## src/rtl/bus_request_arbiter.sv

```systemverilog
// Round-robin arbiter and command sequencer sharing one cache-to-memory bus port.
// Optional watchdog enabled by defining ARB_WATCHDOG_EN.
module bus_request_arbiter #(
  parameter int unsigned CONNECTIONS = 2,
  parameter int unsigned ADDR_WIDTH  = 64,
  parameter int unsigned TIMEOUT     = 1024
) (
  input  logic                                   clk,
  input  logic                                   reset,
  input  logic [CONNECTIONS-1:0]                 req_valid,
  input  logic [CONNECTIONS-1:0]                 req_store,
  input  logic [CONNECTIONS-1:0][ADDR_WIDTH-1:0] req_addr,
  output logic [CONNECTIONS-1:0]                 req_ready,
  output logic [CONNECTIONS-1:0]                 grant,
  output logic [$clog2(CONNECTIONS)-1:0]         grant_id,
  output logic                                   bus_cmd_valid,
  output logic                                   bus_cmd_store,
  output logic [ADDR_WIDTH-1:0]                  bus_cmd_addr,
  input  logic                                   bus_cmd_ready,
  input  logic                                   bus_done,
  output logic                                   err_spurious_done,
  output logic                                   err_timeout
);

  localparam int unsigned IdW = $clog2(CONNECTIONS);

  typedef enum logic [1:0] {StIdle, StIssue, StWait} state_e;

  state_e           state;
  logic [IdW-1:0]   rr_ptr;
  logic [IdW-1:0]   owner;

  logic             any_req;
  logic             found;
  logic [IdW-1:0]   winner;
  logic [IdW-1:0]   sel;
  int unsigned      idx;
  logic [CONNECTIONS-1:0] win_oh;
  logic [IdW-1:0]   next_ptr;
  logic             finish;
  logic             wd_expire;

  // Unsupported configurations elaborate this marker block.
  if (CONNECTIONS < 2 || TIMEOUT == 0) begin : g_invalid_params
  end

  // First requester at or above rr_ptr, wrapping around.
  always_comb begin
    any_req = |req_valid;
    found   = 1'b0;
    winner  = '0;
    sel     = '0;
    idx     = 0;
    for (int unsigned i = 0; i < CONNECTIONS; i++) begin
      idx = 32'(rr_ptr) + i;
      if (idx >= CONNECTIONS) idx = idx - CONNECTIONS;
      sel = IdW'(idx);
      if (!found && req_valid[sel]) begin
        found  = 1'b1;
        winner = sel;
      end
    end
  end

  always_comb begin
    win_oh         = '0;
    win_oh[winner] = 1'b1;
  end

  assign next_ptr = (owner == IdW'(CONNECTIONS - 1)) ? '0 : owner + IdW'(1);

  assign finish = ((state == StIssue) && bus_cmd_ready && bus_done) ||
                  ((state == StWait) && (bus_done || wd_expire));

  always_ff @(posedge clk or posedge reset) begin
    if (reset) begin
      state             <= StIdle;
      rr_ptr            <= '0;
      owner             <= '0;
      req_ready         <= '0;
      grant             <= '0;
      grant_id          <= '0;
      bus_cmd_valid     <= 1'b0;
      bus_cmd_store     <= 1'b0;
      bus_cmd_addr      <= '0;
      err_spurious_done <= 1'b0;
    end else begin
      req_ready <= '0;
      unique case (state)
        StIdle: begin
          if (bus_done) err_spurious_done <= 1'b1;
          if (any_req) begin
            owner         <= winner;
            grant_id      <= winner;
            grant         <= win_oh;
            req_ready     <= win_oh;
            bus_cmd_valid <= 1'b1;
            bus_cmd_store <= req_store[winner];
            bus_cmd_addr  <= req_addr[winner];
            state         <= StIssue;
          end
        end
        StIssue: begin
          if (bus_cmd_ready) begin
            bus_cmd_valid <= 1'b0;
            state         <= StWait;
          end else if (bus_done) begin
            err_spurious_done <= 1'b1;
          end
        end
        StWait: ;
        default: state <= StIdle;
      endcase
      // Completion (or watchdog expiry) releases the bus and rotates priority.
      if (finish) begin
        state    <= StIdle;
        grant    <= '0;
        grant_id <= '0;
        rr_ptr   <= next_ptr;
      end
    end
  end

`ifdef ARB_WATCHDOG_EN
  localparam int unsigned CntW = $clog2(TIMEOUT + 1);

  logic [CntW-1:0] wd_cnt;

  assign wd_expire = (state == StWait) && !bus_done &&
                     ((wd_cnt + CntW'(1)) == CntW'(TIMEOUT));

  // Held at zero outside WAIT, so it starts from zero on every entry.
  always_ff @(posedge clk or posedge reset) begin
    if (reset) begin
      wd_cnt      <= '0;
      err_timeout <= 1'b0;
    end else begin
      if (state != StWait) wd_cnt <= '0;
      else                 wd_cnt <= wd_cnt + CntW'(1);
      if (wd_expire) err_timeout <= 1'b1;
    end
  end
`else
  assign wd_expire   = 1'b0;
  assign err_timeout = 1'b0;
`endif

endmodule

```

## config.mk

```make
export PLATFORM = ihp-sg13g2
export DESIGN_NAME = bus_request_arbiter
export DESIGN_NICKNAME = d
export VERILOG_FILES = /design/src/rtl/bus_request_arbiter.sv
export SDC_FILE = /design/constraint.sdc
export NUM_CORES = 1
export LEC_CHECK = 0
export BUFFER_PORTS_ARGS = -buffer_cell sg13g2_buf_4
export CELL_PAD_IN_SITES_DETAIL_PLACEMENT = 0
export CELL_PAD_IN_SITES_GLOBAL_PLACEMENT = 1
export CORE_MARGIN = 25
export CORE_UTILIZATION = 33
export DETAILED_ROUTE_END_ITERATION = 8
export PLACE_DENSITY_LB_ADDON = 0.1
export SLEW_MARGIN = 5
export SYNTH_ARGS = -nofsm -noshare
export SYNTH_HDL_FRONTEND = slang
export SYNTH_SLANG_ARGS = --single-unit
```

## constraint.sdc

```tcl
create_clock -name clk -period 1.49 [get_ports clk]
set_input_delay 0.0745 -clock clk [delete_from_list [all_inputs] [get_ports clk]]
set_output_delay 0.0745 -clock clk [all_outputs]
set_load 0.02 [all_outputs]
```

# --- After elaboration in Yosys (flattened, before gate mapping) ---
# Cells that the tools add are included.
totals:
  out_inout_bits: 73
  ff_bits: 76
classes:
  n_mux: 34
  n_eq_ne: 8
  addsub: 4
  reduce_logical: 17
  n_lt_le_gt_ge: 6
op_table:
  columns: ["cell", "count"]
  rows:
  - ["$mux 64", 2]
  - ["$mux 1", 20]
  - ["$mux 2", 8]
  - ["$ne 2x2->1 const B", 4]
  - ["$lt 1x2->1 const B", 3]
  - ["$ne 3x3->1 const B", 2]
  - ["$pmux 2 s3", 1]
  - ["$reduce_and 2->1", 3]
  - ["$reduce_and 3->1", 2]
  - ["$reduce_bool 2->1", 3]
  - ["$logic_and 1x1->1", 5]
  - ["$pmux 1 s2", 2]
  - ["$add 1x1->2 const B", 1]
  - ["$eq 2x1->1 const B", 1]
  - ["$eq 2x2->1 const B", 1]
  - ["$ge 1x2->1 const B", 1]
  - ["$ge 2x2->1 const B", 1]
  - ["$logic_not 2->1", 1]
  - ["$reduce_or 2->1", 1]
  - ["$sub 1x1->1 const B", 2]
  - ["$add 1x1->1 const B", 1]
  - ["$demux 1 s1", 1]
  - ["$ge 1x1->1 const B", 1]
  - ["$logic_not 1->1", 1]
  - ["$logic_or 1x1->1", 1]

# --- Logic depth before layout (Yosys ltp) ---
depth:
  depth_word: 15
  mapped_depth: 6

# --- Least setup slack after synthesis ---
# Ideal clock, no wire load.
synth_timing:
  kind: "reg-to-reg"
  startpoint: "reg state[0]"
  endpoint: "reg bus_cmd_addr[25]"
  path_buffers: 3
  arrival_time_ns: 0.667
  path_slack_ns: 0.699
  stages_incl_launch_ff: 7
  required_ns: 1.365
  synth_period_minus_slack_ns: 0.791
  path_cell_list: "dfrbpq_1 > nor2_2 > o21ai_1 > buf_4 > buf_8 > buf_4 > a22oi_1"
synth_between:
  elab_chain_len: 2
synth_rtl:
  columns: ["item", "line", "source"]
  rows:
  - ["start: declaration", "29", "state_e state;"]
  - ["start signal: assignment", "77", "state <= StIdle;"]
  - ["start signal: assignment", "100", "state <= StIssue;"]
  - ["start signal: assignment", "106", "state <= StWait;"]
  - ["$logic_not 2->1", "89", "unique case (state)"]
  - ["$reduce_and 2->1 (no line)", null, null]
  - ["end signal: assignment", "99", "bus_cmd_addr <= req_addr[winner];"]
  - ["end: declaration", "18", "output logic [ADDR_WIDTH-1:0] bus_cmd_addr,"]
# No other way between the ends.
# A chain may end at the register's enable or synchronous reset.

# --- Worst setup path in the final report ---
layout_timing:
  startpoint: "reg rr_ptr"
  endpoint: "reg bus_cmd_addr[8]"
layout_between:
  elab_chain_len: 10
layout_rtl:
  columns: ["item", "line", "source"]
  rows:
  - ["start: declaration", "30", "logic [IdW-1:0] rr_ptr;"]
  - ["start signal: assignment", "119", "rr_ptr <= next_ptr;"]
  - ["$ge 1x2->1 / $sub 1x1->1 (equally long branches)", "56", "if (idx >= CONNECTIONS) idx = idx - CONNECTIONS;"]
  - ["$mux 1", "56", null]
  - ["$mux 1 (implied by the code) (2 in a row)", "58", "if (!found && req_valid[sel]) begin"]
  - ["$mux 1", "58", null]
  - ["$logic_not 1->1", "58", null]
  - ["$logic_and 1x1->1", "58", null]
  - ["$mux 1 (*)", "58", null]
  - ["$mux 64 (implied by the code) (*) (2 in a row)", "99", null]
# Mark *: on every way between the ends. The rest lies on a longest branch, timed or not. The select of a mux whose other input is x is not followed.

==> results by group <==
Status
  • Status: finished, violations left
  • Violated checks: fanout limit

Die
  • Number of standard-cell rows in the floorplan: 38
  • Die Ht: 195 µm
  • Horizontal extent of the die: 195 µm
  • Number of top-level pins: 209
  • Number of tap cells inserted: 0
  • Starting density of the core: roughly 34%
  • Die outline area: 38100 µm²
  • Placeable core region: 20800 µm²

Finish
  • Final design area excluding fillers: 12800 µm²
  • Multi-input logic area: 2270 µm²
  • Ratio of cells with drive above 1 in the final layout: between 30% and 40%
  • Fill cell instance count of the final layout: 1042
  • Area growth from synthesis to layout: 83.7%
  • Post-layout util: between 60% and 70%
  • Sequential cell area: 3670 µm²
  • Number of nets in the finished design: 916
  • Number of antenna repair diodes: 0

Global routing
  • Combined global-route utilization of all metal layers: 7.57%
  • First-pass GRT wire length: 32.4 mm
  • Most crowded layer after global routing: Metal2
  • Via count of the first global-routing pass: 4436
  • Antenna violations before repair: 0
  • Metal3 track demand over resource: 12.2%
  • Total overflow reported by the global router: 0
  • Metal4 GRT Util: 0.103%
  • Pin count of the biggest net entering global routing: 17
  • Metal2 Use GR: 18.7%

STA
  • RSZ-0062 raised after global routing: no
  • Final period demand of the worst path: 1410 ps
  • Final worst slack: about 80 ps
  • Final setup vio count: 0
  • Number of max-fanout violations in the final report: 1
  • Max frequency: 709 MHz
  • Number of max-slew violations in the final report: 0
  • Total count of hold-check failures in the final report: 0
  • Headroom to the max-slew limit: approximately nine tenths
  • Layout Skew: roughly 7.7 ps
  • Setup TNS Final: 0 ps
  • Slew of the pin with the lowest slew margin: 266 ps
  • Final Cycle Share: 94.6%

Place
  • Port-buffer cells: around 210
  • RD Place Congestion: 0.578
  • Worst slack at placement: approximately 320 ps
  • Post-detailed-placement half-perimeter wirelength: approximately 17 mm
  • Placed cell areas: around 9800 µm²

Yosys
  • Top post-synthesis cells by count: 75 x dfrbpq_1, 69 x nand2_1, 67 x inv_1
  • Count of unique library cells instantiated by Yosys: 24
  • Post-synthesis cell count: 392
  • Number of storage elements in the synthesis netlist: 75
  • Sequential-to-total area share from yosys stat: 52.7%
  • Combined area of all synthesized cells: 6970 µm²
  • Count of yosys warnings during synthesis: 1
  • Area fraction of the dominant cell type after synthesis: between 50% and 60%
  • Area leader, netlist: dfrbpq_1
  • Synthesized Nets: 528
  • Per-instance average area after synthesis: between 15 and 20 µm²
  • Library cell with the highest instance count after synthesis: dfrbpq_1
  • Main area contributors after synthesis: dfrbpq_1 53%, a21oi_2 10%, a22oi_1 10%
  • Most frequently used flop master after synthesis: dfrbpq_1

Setup path
  • Worst setup path class: reg2reg
  • FF-to-FF setup slack: 80 ps
  • Worst flop-to-flop path startpoint: rr_ptr
  • Crit path capture: bus_cmd_addr[8]
  • Worst setup startpoint: rr_ptr
  • Reg2reg path depth: 7
  • R2r endpoint: bus_cmd_addr[8]
  • Element type at the critical path start: flip-flop
  • Maximum fanout along the worst path: 8
  • Critical path arrival: 1580 ps
  • Crit path capture type: flip-flop
  • Critical path required time: 1660 ps

Power
  • Ratio of total power to cell area: 871 nW/µm²
  • Leakage power: 645 nW
  • NetSw: 0.00302 W
  • Design internal power: about 0.0081 W
  • Sw Share: 27.0%
  • Sequential Power Share: 39.1%
  • Part of the power in combinational logic: 40.1%
  • Peak supply drop: about 0.025 V
  • Clock group share of total power: a little over a fifth

Route
  • Initial DRC count: 156
  • Number of antenna-violating nets in the routed design: 0
  • Count of vias placed by the detailed router: 3955
  • Routed length per placed instance: 27.9 µm
  • Detail-routed via count per cell: 5.05
  • Count of TritonRoute iterations in the first routing pass: 4
  • DRC violations left: 0
  • Sum of routed wire length over all layers: 21.9 mm

Clock tree
  • Setup Buffers After CTS: 0
  • Clock-pin slew of the registers on the worst-case setup and hold paths: 30 ps
  • TritonCTS clock tree: done
  • Clock latency on the worst-skew pair: 290 ps
  • CTS root buf: buf_8
  • CTS Buf Count: 17
  • Total number of clock tree sinks: 75
  • CTS H-tree lvls: 4
  • Buffer depth of the longest clock path: 2

Run
  • Number of max-capacitance violations reported: 0

Min path
  • Class of the tightest hold or removal check: in2reg
critical path, stage by stage (launching register included):
cell and delay, ps:
dfrbpq_1 180, nand2b_2 100, and2_2 170, buf_2 160, buf_4 160, a21oi_2 70, a22oi_1 70, dlygate4sd3_1 390
logic make-up after synthesis:
group	share of synthesized area, %
DFF	52.7
and+or+nand+nor	8.80
buffers and inverters	14.7
muxes	0.260
AOI/OAI and AO/OA	23.4
other	0.104
final cells by class:
class	count	share of cell area, %
clock buffers	17	5.85
clock inverters	5	0.213
inverters	67	2.86
multi-input cells	218	17.7
flip-flops and latches	75	28.7
tie cells	1	0.0567
repair buffers	400	44.6
metal layers:
| metal | wire, µm | part of all wire (%) |
|---|---|---|
| Metal2 | 11900 | 54 |
| Metal3 | 9820 | 45 |
| Metal4 | 191 | 0.87 |
| Metal5 | 0 | 0 |
sequential cells by signal (all words and copies together), names as in the netlist:
name and cells:
bus_cmd_addr 64, grant 2, req_ready 2, state 2, bus_cmd_store 1, bus_cmd_valid 1, err_spurious_done 1, owner 1
rr_ptr 1
worst min path at each step:
stage | startpoint | endpoint | cells after the start
3_5_place_dp | bus_done | state[1] | 2
3_3_place_gp | bus_done | state[1] | 2
2_1_floorplan | bus_done | state[1] | 1
4_1_cts | req_addr[122] | bus_cmd_addr[58] | 3
5_1_grt | req_valid[1] | req_ready[1] | 2
6_report | req_valid[1] | req_ready[1] | 2
through the flow:
step           hold slack (ps)  power [W]  std cells
2_1_floorplan              127    0.00631        392
6_report                  22.7     0.0112        783
3_5_place_dp               218    0.00793        629
3_3_place_gp               218    0.00789        629
5_1_grt                   11.5     0.0117        783
4_1_cts                  -16.7     0.0112        782
power groups by stage:
| stage | logic [W] | clock network (W) | registers, W |
|---|---|---|---|
| 2_1_floorplan | 0.00150 | 0 | 0.00481 |
| 3_3_place_gp | 0.00352 | 0 | 0.00437 |
| 3_5_place_dp | 0.00355 | 0 | 0.00438 |
| 4_1_cts | 0.00443 | 0.00236 | 0.00437 |
| 5_1_grt | 0.00484 | 0.00244 | 0.00444 |
| 6_report | 0.00448 | 0.00232 | 0.00436 |
what timing repair did:
action	in CTS	in global routing
hold endpoints to repair	68	1
resized for setup	0	18
endpoints found under the setup margin	0	28
hold buffers	131	1
layout by cell type, fill, tap and decap left out, drive strengths merged:
cell type    synthesis  final
mux2                 1      1
nor2                 3      3
a21oi               66     66
dfrbpq              75     75
nand3b               1      1
and2                 2      2
buf                 31    285
nand2b               1      1
nand2               69     69
o21ai                4      4
and3                 1      1
nor2b                2      2
a21o                 2      2
dlygate4sd3          0    132
inv                 67     72
tielo                1      1
nor3                 1      1
a22oi               65     65
Power figures use the tool's default switching activity.
